File: config.mk
export PLATFORM = ihp-sg13g2
export DESIGN_NAME = sw_lcd_page_sequencer
export DESIGN_NICKNAME = d
export VERILOG_FILES = /design/src/rtl/sw_lcd_page_sequencer.sv
export SDC_FILE = /design/constraint.sdc
export NUM_CORES = 1
export LEC_CHECK = 0
export BUFFER_PORTS_ARGS = -buffer_cell sg13g2_buf_4
export CAP_MARGIN = 20
export CORE_MARGIN = 24
export CORE_UTILIZATION = 55
export DETAILED_ROUTE_END_ITERATION = 10
export GPL_TIMING_DRIVEN = 0
export PLACE_DENSITY = 0.79
export SYNTH_ARGS = -nofsm -noshare
export SYNTH_HDL_FRONTEND = slang
export SYNTH_SLANG_ARGS = --single-unit
export TNS_END_PERCENT = 5
File: constraint.sdc
create_clock -name clk_1k -period 2.01 [get_ports clk_1k]
set_input_delay 0.1005 -clock clk_1k [delete_from_list [all_inputs] [get_ports clk_1k]]
set_output_delay 0.1005 -clock clk_1k [all_outputs]
set_load 0.005 [all_outputs]
File: src/rtl/sw_lcd_page_sequencer.sv
// Stopwatch LCD page sequencer: snapshots the selected BCD time fields and streams
// two 16-char lines to the LCD writer. Define LCD_SEQ_ACK_TIMEOUT_EN for the ack watchdog.
module sw_lcd_page_sequencer #(
   parameter int unsigned TIMEOUT_CYC = 255
) (
   input  logic        clk_1k,
   input  logic        rst_n,
   input  logic [1:0]  sw_lcd_mode,
   input  logic        sw_update_toggle,
   input  logic        lap_valid,
   input  logic [23:0] cur_bcd,
   input  logic [23:0] lap_bcd,
   input  logic [23:0] int_bcd,
   input  logic [23:0] best_bcd,
   input  logic [23:0] avg_bcd,
   input  logic        wr_ack,
   output logic        wr_req,
   output logic [4:0]  wr_addr,
   output logic [7:0]  wr_char,
   output logic        busy,
   output logic        frame_done,
   output logic        ack_timeout
);

   typedef enum logic [1:0] {IDLE = 2'd0, LOAD = 2'd1, SEND = 2'd2, DONE = 2'd3} state_t;

   state_t      state_r, state_n;
   logic [4:0]  index_r, index_n;
   logic        pending_r, pending_n;
   logic        prev_toggle_r;
   logic [1:0]  prev_mode_r;
   logic [1:0]  snap_mode_r, snap_mode_n;
   logic        snap_lv_r, snap_lv_n;
   logic [23:0] snap_f1_r, snap_f1_n, snap_f2_r, snap_f2_n;
   logic        wr_req_r, wr_req_n;
   logic [4:0]  wr_addr_r, wr_addr_n;
   logic [7:0]  wr_char_r, wr_char_n;
   logic        busy_r, busy_n, frame_done_r, frame_done_n, ack_timeout_r, ack_timeout_n;
   logic        event_s, ack_s, timeout_s;

   function automatic logic [7:0] digit_char(input logic [3:0] d);
      if (d <= 4'd9) return 8'h30 | {4'h0, d};
      else return 8'h3F;
   endfunction

   function automatic logic [7:0] field_char(input logic [23:0] f, input logic [2:0] k, input logic dashed);
      logic [23:0] sh;
      sh = f << {k, 2'b00};
      if (dashed) return 8'h2D;
      else return digit_char(sh[23:20]);
   endfunction

   // Label text indexed by {line2, mode}; line 2 of page 0 is blank
   function automatic logic [23:0] label_str(input logic [2:0] sel);
      case (sel)
         3'b000, 3'b001: return 24'h435552;
         3'b010, 3'b101: return 24'h4C4150;
         3'b011:         return 24'h425354;
         3'b110:         return 24'h494E54;
         3'b111:         return 24'h415647;
         default:        return 24'h202020;
      endcase
   endfunction

   function automatic logic [7:0] render_char(input logic [1:0] mode, input logic lv,
                                              input logic [23:0] f1, input logic [23:0] f2,
                                              input logic [4:0] idx);
      logic        line2;
      logic [23:0] f;
      logic [23:0] lbl;
      logic        dashed;
      logic [7:0]  c;
      line2  = idx[4];
      f      = line2 ? f2 : f1;
      dashed = !lv && (line2 ? (mode != 2'd0) : mode[1]);
      lbl    = label_str({line2, mode});
      case (idx[3:0])
         4'd0:    c = lbl[23:16];
         4'd1:    c = lbl[15:8];
         4'd2:    c = lbl[7:0];
         4'd4:    c = field_char(f, 3'd0, dashed);
         4'd5:    c = field_char(f, 3'd1, dashed);
         4'd6:    c = 8'h3A;
         4'd7:    c = field_char(f, 3'd2, dashed);
         4'd8:    c = field_char(f, 3'd3, dashed);
         4'd9:    c = 8'h2E;
         4'd10:   c = field_char(f, 3'd4, dashed);
         4'd11:   c = field_char(f, 3'd5, dashed);
         default: c = 8'h20;
      endcase
      if (line2 && (mode == 2'd0)) return 8'h20;
      else return c;
   endfunction

   assign event_s = (sw_update_toggle != prev_toggle_r) || (sw_lcd_mode != prev_mode_r);
   assign ack_s   = (state_r == SEND) && wr_req_r && wr_ack;

`ifdef LCD_SEQ_ACK_TIMEOUT_EN
   localparam logic [7:0] TIMEOUT_LIMIT = 8'(TIMEOUT_CYC);
   logic [7:0] wait_cnt_r, wait_cnt_n;

   // Watchdog: counts cycles a request sits unacknowledged
   always_comb begin
      wait_cnt_n = 8'd0;
      timeout_s  = 1'b0;
      if ((state_r == SEND) && wr_req_r && !wr_ack) begin
         wait_cnt_n = wait_cnt_r + 8'd1;
         timeout_s  = (wait_cnt_n == TIMEOUT_LIMIT);
         if (timeout_s) wait_cnt_n = 8'd0;
         else wait_cnt_n = wait_cnt_r + 8'd1;
      end else begin
         wait_cnt_n = 8'd0;
      end
   end

   // Watchdog counter register
   always_ff @(posedge clk_1k or negedge rst_n) begin
      if (!rst_n) wait_cnt_r <= 8'd0;
      else wait_cnt_r <= wait_cnt_n;
   end
`else
   assign timeout_s = 1'b0;
`endif

   // Next state, index, refresh flag and snapshot
   always_comb begin
      state_n     = state_r;
      index_n     = index_r;
      snap_mode_n = snap_mode_r;
      snap_lv_n   = snap_lv_r;
      snap_f1_n   = snap_f1_r;
      snap_f2_n   = snap_f2_r;
      case (state_r)
         IDLE: begin
            if (pending_r) state_n = LOAD;
            else state_n = IDLE;
         end
         LOAD: begin
            state_n     = SEND;
            index_n     = 5'd0;
            snap_mode_n = sw_lcd_mode;
            snap_lv_n   = lap_valid;
            case (sw_lcd_mode)
               2'd1:    begin snap_f1_n = cur_bcd;  snap_f2_n = lap_bcd; end
               2'd2:    begin snap_f1_n = lap_bcd;  snap_f2_n = int_bcd; end
               2'd3:    begin snap_f1_n = best_bcd; snap_f2_n = avg_bcd; end
               default: begin snap_f1_n = cur_bcd;  snap_f2_n = 24'h000000; end
            endcase
         end
         SEND: begin
            if (timeout_s) begin
               state_n = IDLE;
               index_n = 5'd0;
            end else if (ack_s && (index_r == 5'd31)) begin
               state_n = DONE;
               index_n = 5'd0;
            end else if (ack_s) begin
               index_n = index_r + 5'd1;
            end else begin
               state_n = SEND;
            end
         end
         DONE:    state_n = IDLE;
         default: state_n = IDLE;
      endcase
      // Entering LOAD consumes the flag; the snapshot taken there already sees any same-cycle change
      if ((state_r == IDLE) && pending_r) pending_n = 1'b0;
      else if (event_s || timeout_s) pending_n = 1'b1;
      else pending_n = pending_r;
   end

   // Output values for the coming cycle, derived from the next state
   always_comb begin
      wr_req_n     = (state_n == SEND);
      wr_addr_n    = index_n;
      busy_n       = (state_n != IDLE);
      frame_done_n = (state_n == DONE);
      if (state_n == SEND) wr_char_n = render_char(snap_mode_n, snap_lv_n, snap_f1_n, snap_f2_n, index_n);
      else wr_char_n = 8'h20;
      if (timeout_s) ack_timeout_n = 1'b1;
      else if (state_n == DONE) ack_timeout_n = 1'b0;
      else ack_timeout_n = ack_timeout_r;
   end

   // State, snapshot and event-history registers
   always_ff @(posedge clk_1k or negedge rst_n) begin
      if (!rst_n) begin
         state_r       <= IDLE;
         index_r       <= 5'd0;
         pending_r     <= 1'b1;
         prev_toggle_r <= 1'b0;
         prev_mode_r   <= 2'd0;
         snap_mode_r   <= 2'd0;
         snap_lv_r     <= 1'b0;
         snap_f1_r     <= 24'h000000;
         snap_f2_r     <= 24'h000000;
      end else begin
         state_r       <= state_n;
         index_r       <= index_n;
         pending_r     <= pending_n;
         prev_toggle_r <= sw_update_toggle;
         prev_mode_r   <= sw_lcd_mode;
         snap_mode_r   <= snap_mode_n;
         snap_lv_r     <= snap_lv_n;
         snap_f1_r     <= snap_f1_n;
         snap_f2_r     <= snap_f2_n;
      end
   end

   // Output registers
   always_ff @(posedge clk_1k or negedge rst_n) begin
      if (!rst_n) begin
         wr_req_r      <= 1'b0;
         wr_addr_r     <= 5'd0;
         wr_char_r     <= 8'h20;
         busy_r        <= 1'b0;
         frame_done_r  <= 1'b0;
         ack_timeout_r <= 1'b0;
      end else begin
         wr_req_r      <= wr_req_n;
         wr_addr_r     <= wr_addr_n;
         wr_char_r     <= wr_char_n;
         busy_r        <= busy_n;
         frame_done_r  <= frame_done_n;
         ack_timeout_r <= ack_timeout_n;
      end
   end

   assign wr_req      = wr_req_r;
   assign wr_addr     = wr_addr_r;
   assign wr_char     = wr_char_r;
   assign busy        = busy_r;
   assign frame_done  = frame_done_r;
   assign ack_timeout = ack_timeout_r;

endmodule

==> reports/results.tsv, run 1 <==
stage	metric	value	unit
status	status	finished with violations	
status	failing checks	max-fanout violations	
timing	final hold vios	0	
logic_synthesis	Syn. warnings	1	
timing	Max Clock Skew	6.497	ps
floorplan	core footprint	16230	um^2
floorplan	Boundary Pins	144	
logic_synthesis	#FFs+latches synth	72	
critical_path	FF-to-FF path depth	16	
critical_path	CP required	2200	ps
cells_and_area	footprint of the multi-input gates	5062	um^2
place	DP Area	11790	um^2
global_routing	first-pass GRT wire length	43400	um
critical_path	Worst EP arrival	2190	ps
floorplan	die width	178.2	um
power_and_ir_drop	Pwr Density	541.9	nW/um^2
logic_synthesis	sequential area share after synthesis	37.85	%
global_routing	number of global-route vias before repair	5782	
global_routing	GRT Total Usage	12.39	%
drt	DRT Wirelength	29230	um
timing	final hold slack	23.02	ps
logic_synthesis	Syn Area/Cell	14.70	um^2
drt	Metal2 WL	14020	um
timing	period utilization	99.60	%
critical_path	RR Endpoint	wr_char[1]$_DFF_PN0_	
clock_tree	CTS clock-pin slew for the worst setup and hold paths	30	ps
drt	vias post-DR	5963	
cells_and_area	final net count	1016	
place	gpl congestion	0.5536	
cells_and_area	Antenna Cells	0	
drt	Iter 0 DRT Violations	468	
critical_path	R2R setup slack	8	ps
logic_synthesis	Primary FF master, synth	dfrbpq_1	
timing	worst rel slew slack	88.41	%
cells_and_area	fill cell count	636	
floorplan	Initial Utilization	57.44	%
timing	setup tns final	0	ps
critical_path	Critical Path Source Type	register	
critical_path	worst setup path start	wr_addr[1]$_DFF_PN0_	
cells_and_area	sequential cell area	3534	um^2
floorplan	tap cells	0	
floorplan	Total Die Area	31750	um^2
critical_path	Max FO, Critical Path	8	
floorplan	row cnt	33	
timing	max-fanout violation count	1	
logic_synthesis	Post-Syn Instances	634	
cells_and_area	design area	12900	um^2
hold_path	HP Class	input pin to register	
critical_path	critical path endpoint	wr_char[1]$_DFF_PN0_	
clock_tree	TritonCTS Buffers	17	
drt	Metal4 WL post-DR	2602	um
place	dpl hpwl	23540	um
drt	Routed WL per cell	32.65	um
timing	minimum clock period	2002	ps
clock_tree	Longest Clk Path Bufs	2	
job	Max-Cap Viols	0	
power_and_ir_drop	P_leak	329.9	nW
drt	number of routed nets with antenna violations	0	
critical_path	reg-to-reg startpoint	wr_addr[1]$_DFF_PN0_	
cells_and_area	Final Util	79.53	%
global_routing	largest net degree at the start of global routing	17	
drt	detailed-route DRC error count	0	
clock_tree	H-tree Lvls	4	
cells_and_area	Area Overhead vs Synth	38.45	%
timing	RSZ-0062 raised after global routing	true	
timing	FMAX	499.5	MHz
timing	final setup vio count	0	
logic_synthesis	Syn Std Cell Area	9321	um^2
power_and_ir_drop	Max IR drop VDD	12.82	mV
drt	Via density	6.663	
critical_path	nature of the critical path endpoint	register	
logic_synthesis	Netlist cell types	36	
clock_tree	TritonCTS clock tree	built	
clock_tree	Clk Tree Root Cell	buf_4	
clock_tree	clk sinks	72	
timing	worst slew pin tran	290.7	ps
cells_and_area	share of layout cells above drive strength 1	25.36	%
floorplan	Die Y-Extent	178.2	um
global_routing	grt ovf	0	
timing	Slew Viols, Final	0	
global_routing	initial antenna violation count	0	
drt	drt pass-1 iters	4	
place	port bufs	141	
clock_tree	worst skew pair latency	340	ps
drt	WL Metal3	12530	um
critical_path	Setup Crit Path Kind	register to register	
[layout make-up]
class | count | area share (%)
timing repair buffer | 238 | 23.57
clock inverter | 8 | 0.3375
tie | 2 | 0.1125
inverter | 48 | 2.081
sequential | 72 | 27.39
clock buffer | 17 | 3.037
multi-input combinational | 457 | 39.23
buffer | 53 | 4.246
[cells in the final DEF, fill, tap and decap left out, types with 5 or more instances in the layout]
master / n
a221oi_1: 8
mux2_1: 50
nor3_1: 7
buf_2: 26
mux2_2: 5
dlygate4sd3_1: 6
buf_8: 21
dfrbpq_1: 68
inv_1: 54
a21oi_1: 26
and2_1: 8
nand4_1: 8
and3_1: 5
nor2b_1: 6
nand3_1: 26
nor4_2: 6
buf_1: 97
nand2b_1: 23
or2_1: 15
buf_16: 5
nand3b_1: 5
nand2_1: 84
o21ai_1: 79
a21o_1: 13
nor2_1: 28
a22oi_1: 30
mux4_1: 9
buf_4: 153
[cells by family (layout without fill, tap and decap cells)]
group | Yosys count | after routing | synth area share [%]
AND/OR/NAND/NOR | 230 | 230 | 21.38
AO/OA/AOI/OAI | 159 | 159 | 17.08
buffers and inverters | 104 | 364 | 8.566
flip-flops | 72 | 72 | 37.85
multiplexers | 64 | 64 | 14.43
XOR/XNOR | 4 | 4 | 0.6230
other | 1 | 2 | 0.07788
[stage by stage]
| stage | power, mW | worst slack, ps | std cells |
|---|---|---|---|
| finish | 6.993 | 7.971 | 895 |
| global route | 7.351 | -108.0 | 895 |
| CTS | 6.841 | -11.02 | 883 |
| detailed placement | 5.632 | -937.7 | 833 |
| global placement | 5.385 | 14.60 | 776 |
| floorplan | 4.670 | 263.6 | 635 |
[routing by layer]
metal / up-vias / part of all wire, % / global-route usage, %
Metal5: - / 0.25 / 0
Metal4: 13 / 8.9 / 0.7565
Metal2: 2802 / 48 / 31.43
Metal1: 2784 / - / -
Metal3: 364 / 43 / 18.87
[synth_stat cells (all sizes together) (7+ instances only)]
master | number | area (um^2)
mux4 | 9 | 342.9
a21o | 13 | 165.1
buf | 56 | 531.6
nand2 | 85 | 616.9
o21ai | 79 | 716.7
a221oi | 8 | 116.1
mux2 | 55 | 1002
nand3 | 26 | 235.9
a22oi | 30 | 325.5
nor3 | 7 | 63.50
nand4 | 8 | 87.09
inv | 48 | 266.7
a21oi | 29 | 268.5
dfrbpq | 72 | 3527
nand2b | 24 | 223.2
nor2 | 28 | 203.2
and2 | 8 | 72.58
or2 | 15 | 136.1
[worst min path at each step]
| stage | startpoint | to | cells past startpoint |
|---|---|---|---|
| 3_3_place_gp | sw_lcd_mode[1] | prev_mode_r[1]$_DFF_PN0_ | 1 |
| 3_5_place_dp | sw_lcd_mode[1] | prev_mode_r[1]$_DFF_PN0_ | 1 |
| 6_report | int_bcd[11] | snap_f2_r[11]$_DFF_PN0_ | 3 |
| 4_1_cts | int_bcd[16] | snap_f2_r[16]$_DFF_PN0_ | 3 |
| 2_1_floorplan | sw_lcd_mode[0] | prev_mode_r[0]$_DFF_PN0_ | 0 |
| 5_1_grt | int_bcd[9] | snap_f2_r[9]$_DFF_PN0_ | 3 |
[flip-flops by register name (all words and copies together) (netlist names)]
| signal | cells |
|---|---|
| prev_mode_r | 2 |
| wr_char | 7 |
| prev_toggle_r | 1 |
| snap_lv_r | 1 |
| wr_addr | 5 |
| pending_r | 1 |
| snap_mode_r | 2 |
| snap_f1_r | 24 |
| wr_req | 1 |
| state_r | 2 |
| busy | 1 |
| snap_f2_r | 24 |
| frame_done | 1 |
[where the power goes]
| group | internal, mW | switching [mW] |
|---|---|---|
| combinational | 1.37 | 1.62 |
| clock | 0.612 | 0.419 |
| sequential | 2.81 | 0.159 |
| total | 4.79 | 2.20 |
[repair_timing]
item / 4_1_cts / 5_1_grt
hold buffers: 5 / 1
endpoints found under the setup margin: 22 / 13
resized for setup: 54 / 20
pin swaps: 13 / 14
setup buffers: 23 / 14
endpoints found under the hold margin: 5 / 1
[critical path: stages (launching register included)]
cell	delay [ps]
dfrbpq_2	190
buf_8	80
nand3_1	70
buf_2	90
nor4_2	100
buf_1	110
mux2_2	210
inv_4	50
buf_16	70
buf_16	80
buf_16	70
buf_16	70
mux2_2	190
o21ai_1	110
nand2_1	80
and3_1	110
a221oi_1	160
(Power assumes the default switching activity.)
==> inputs of run 2 (changes only) <==
--- a/config.mk
+++ b/config.mk
@@ -11,7 +11,7 @@
 export CORE_UTILIZATION = 55
 export DETAILED_ROUTE_END_ITERATION = 10
 export GPL_TIMING_DRIVEN = 0
-export PLACE_DENSITY = 0.79
+export PLACE_DENSITY = 0.87
 export SYNTH_ARGS = -nofsm -noshare
 export SYNTH_HDL_FRONTEND = slang
 export SYNTH_SLANG_ARGS = --single-unit
==> reports/results.tsv, run 2 (same netlist as run 1, synthesis figures left out) <==
stage	metric	value	unit	change
timing	minimum clock period	2087	ps	was 2002 ps
floorplan	Initial Utilization	57.44	%	unchanged
power_and_ir_drop	Int Power	4.837	mW	was 4.795 mW
clock_tree	Clk Tree Root Cell	buf_4		unchanged
floorplan	Boundary Pins	144		unchanged
floorplan	tap cells	0		unchanged
critical_path	Slowest-stage cell, CP	mux4_1		was mux2_2
clock_tree	H-tree Lvls	4		unchanged
critical_path	FF-to-FF path depth	13		was 16
timing	Slew Viols, Final	0		unchanged
power_and_ir_drop	Power Total	7.218	mW	was 6.993 mW
floorplan	Total Die Area	31750	um^2	unchanged
cells_and_area	final net count	1022		was 1016
cells_and_area	most common cell after layout, fill and taps aside	buf_4		unchanged
floorplan	Die Y-Extent	178.2	um	unchanged
place	Placed Cells	833		unchanged
global_routing	number of global-route vias before repair	6032		was 5782
critical_path	RR Endpoint	wr_char[1]$_DFF_PN0_		unchanged
floorplan	die width	178.2	um	unchanged
critical_path	R2R setup slack	-80	ps	was 8 ps
power_and_ir_drop	Switching Share	32.98	%	was 31.43%
drt	Via density	7.052		was 6.663
power_and_ir_drop	Max IR drop VDD	10.22	mV	was 12.82 mV
power_and_ir_drop	Comb power frac	44.3	%	was 42.8%
critical_path	Worst EP arrival	2270	ps	was 2190 ps
global_routing	grt ovf	0		unchanged
critical_path	Setup Crit Path Kind	register to register		unchanged
drt	detailed-route DRC error count	0		unchanged
power_and_ir_drop	NetSw	2.381	mW	was 2.198 mW
cells_and_area	Final Util	79.98	%	was 79.53%
timing	worst rel slew slack	89.66	%	was 88.41%
clock_tree	CTS clock-pin slew for the worst setup and hold paths	30	ps	about the same
power_and_ir_drop	Clk pwr share	14.2	%	was 14.8%
power_and_ir_drop	Flop pwr share	41.5	%	was 42.4%
floorplan	core footprint	16230	um^2	unchanged
place	dpl hpwl	23710	um	was 23540 um
timing	worst slew pin tran	259.2	ps	was 290.7 ps
clock_tree	Longest Clk Path Bufs	2		unchanged
cells_and_area	Area Overhead vs Synth	39.24	%	was 38.45%
cells_and_area	fill cell count	606		was 636
timing	Max Clock Skew	3.367	ps	was 6.497 ps
drt	Routed WL per cell	35.37	um	was 32.65 um
timing	RSZ-0062 raised after global routing	true		unchanged
cells_and_area	commonest non-fill, non-tap cells in the layout	150 x buf_4, 101 x buf_1, 81 x nand2_1, 79 x o21ai_1, 68 x dfrbpq_1		was 153 x buf_4, 97 x buf_1, 84 x nand2_1, 79 x o21ai_1, 68 x dfrbpq_1
cells_and_area	Antenna Cells	0		unchanged
critical_path	worst setup path start	wr_addr[2]$_DFF_PN0_		was wr_addr[1]$_DFF_PN0_
global_routing	largest net degree at the start of global routing	17		unchanged
place	gpl congestion	0.5860		was 0.5536
global_routing	GRT Total Usage	12.92	%	was 12.39%
critical_path	Critical Path Source Type	register		unchanged
job	Max-Cap Viols	0		unchanged
critical_path	critical path endpoint	wr_char[1]$_DFF_PN0_		unchanged
drt	number of routed nets with antenna violations	0		unchanged
timing	FMAX	479.1	MHz	was 499.5 MHz
place	port bufs	141		unchanged
timing	final setup vio count	4		was 0
cells_and_area	Post-Layout Cell Count	901		was 895
critical_path	reg-to-reg startpoint	wr_addr[2]$_DFF_PN0_		was wr_addr[1]$_DFF_PN0_
critical_path	CP required	2190	ps	was 2200 ps
power_and_ir_drop	P_leak	333.8	nW	was 329.9 nW
hold_path	HP Class	input pin to register		unchanged
global_routing	initial antenna violation count	0		unchanged
cells_and_area	share of layout cells above drive strength 1	25.97	%	was 25.36%
status	status	finished with violations		unchanged
drt	DRT Wirelength	31870	um	was 29230 um
global_routing	first-pass GRT wire length	45270	um	was 43400 um
timing	period utilization	103.8	%	was 99.60%
drt	Iter 0 DRT Violations	661		was 468
drt	vias post-DR	6354		was 5963
timing	final hold vios	0		unchanged
timing	max-fanout violation count	1		unchanged
timing	setup tns final	-247.3	ps	was 0 ps
critical_path	nature of the critical path endpoint	register		unchanged
power_and_ir_drop	Pwr Density	556.1	nW/um^2	was 541.9 nW/um^2
timing	Setup WS post-layout	-77.38	ps	was 7.971 ps
floorplan	row cnt	33		unchanged
clock_tree	worst skew pair latency	340	ps	about the same
critical_path	Crit path largest cell delay	290	ps	was 210 ps
clock_tree	clk sinks	72		unchanged
critical_path	cells along the critical path	inv_2 -> nor4_2 -> buf_1 -> mux2_2 -> inv_4 -> buf_16 -> buf_16 -> buf_1 -> mux4_1 -> o21ai_1 -> and2_1 -> nor4_2 -> a221oi_1		was buf_8 -> nand3_1 -> buf_2 -> nor4_2 -> buf_1 -> mux2_2 -> inv_4 -> buf_16 -> buf_16 -> buf_16 -> buf_16 -> mux2_2 -> o21ai_1 -> nand2_1 -> and3_1 -> a221oi_1
status	failing checks	max-fanout violations, negative setup slack		was max-fanout violations
drt	drt pass-1 iters	6		was 4
clock_tree	TritonCTS clock tree	built		unchanged
critical_path	Max FO, Critical Path	7		was 8
clock_tree	TritonCTS Buffers	17		unchanged
## run 2: cell count changes in the layout (fill, tap and decap cells not counted), moves of 2 or more
cell | before | now
buf_8 | 21 | 26
buf_1 | 97 | 101
buf_4 | 153 | 150
nand2_1 | 84 | 81
nand2_2 | 1 | 4
buf_2 | 26 | 28
## run 2: per-layer routing
metal	vias up	wire (um)	track usage (%)
Metal3	609	13100	19.00
Metal5	-	133	0.02238
Metal2	2928	14290	32.03
Metal1	2790	-	-
Metal4	27	4341	2.426
## run 2: worst min path at each step
stage	start	end	slack, ps	depth (start not counted)
detailed placement	sw_lcd_mode[1]	prev_mode_r[1]$_DFF_PN0_	200	1
global placement	sw_lcd_mode[1]	prev_mode_r[1]$_DFF_PN0_	200	1
finish	int_bcd[9]	snap_f2_r[9]$_DFF_PN0_	30	3
global route	int_bcd[11]	snap_f2_r[11]$_DFF_PN0_	20	3
CTS	int_bcd[16]	snap_f2_r[16]$_DFF_PN0_	8	3
floorplan	sw_lcd_mode[0]	prev_mode_r[0]$_DFF_PN0_	130	0
## run 2: power by group through the flow
stage	sequential [mW]	clock (mW)	combinational (mW)
2_1_floorplan	2.93	0	1.74
3_3_place_gp	2.96	0	2.40
3_5_place_dp	2.98	0	2.65
4_1_cts	2.97	1.01	2.87
5_1_grt	3.02	1.08	3.40
6_report	3.00	1.02	3.20
## run 2: final cells by class
type	instances	area, um^2	share of cell area [%]
plain buffers	54	555.2	4.278
clock buffers	17	391.9	3.020
clock inverters	8	43.55	0.3355
inverters	48	268.5	2.069
multi-input cells	457	5077	39.12
flip-flops and latches	72	3534	27.23
tie cells	2	14.52	0.1118
repair buffers	243	3094	23.84
## run 2: critical path: cells and delay by family (launching register included)
family,cells,cell delay [ps]
buffers and inverters,6,530
AOI/OAI and AO/OA,2,270
muxes,2,500
DFF,1,260
and+or+nand+nor,3,360
## run 2: through the flow
stage / setup WS [ps] / area (um^2) / hold slack, ps
2_1_floorplan: 263.6 / 9328 / 132.7
3_3_place_gp: 38.91 / 11370 / 196.2
5_1_grt: -138.6 / 12980 / 21.49
4_1_cts: -42.10 / 12770 / 7.929
6_report: -77.38 / 12980 / 29.75
3_5_place_dp: -944.0 / 11790 / 197.2
## run 2: timing repair
action / 4_1_cts / 5_1_grt
endpoints found under the hold margin: 4 / 1
setup buffers: 20 / 22
setup endpoints to repair: 24 / 13
hold buffers: 4 / 1
pin swaps: 11 / 9
cloned: 0 / 0
gates resized for setup: 52 / 29
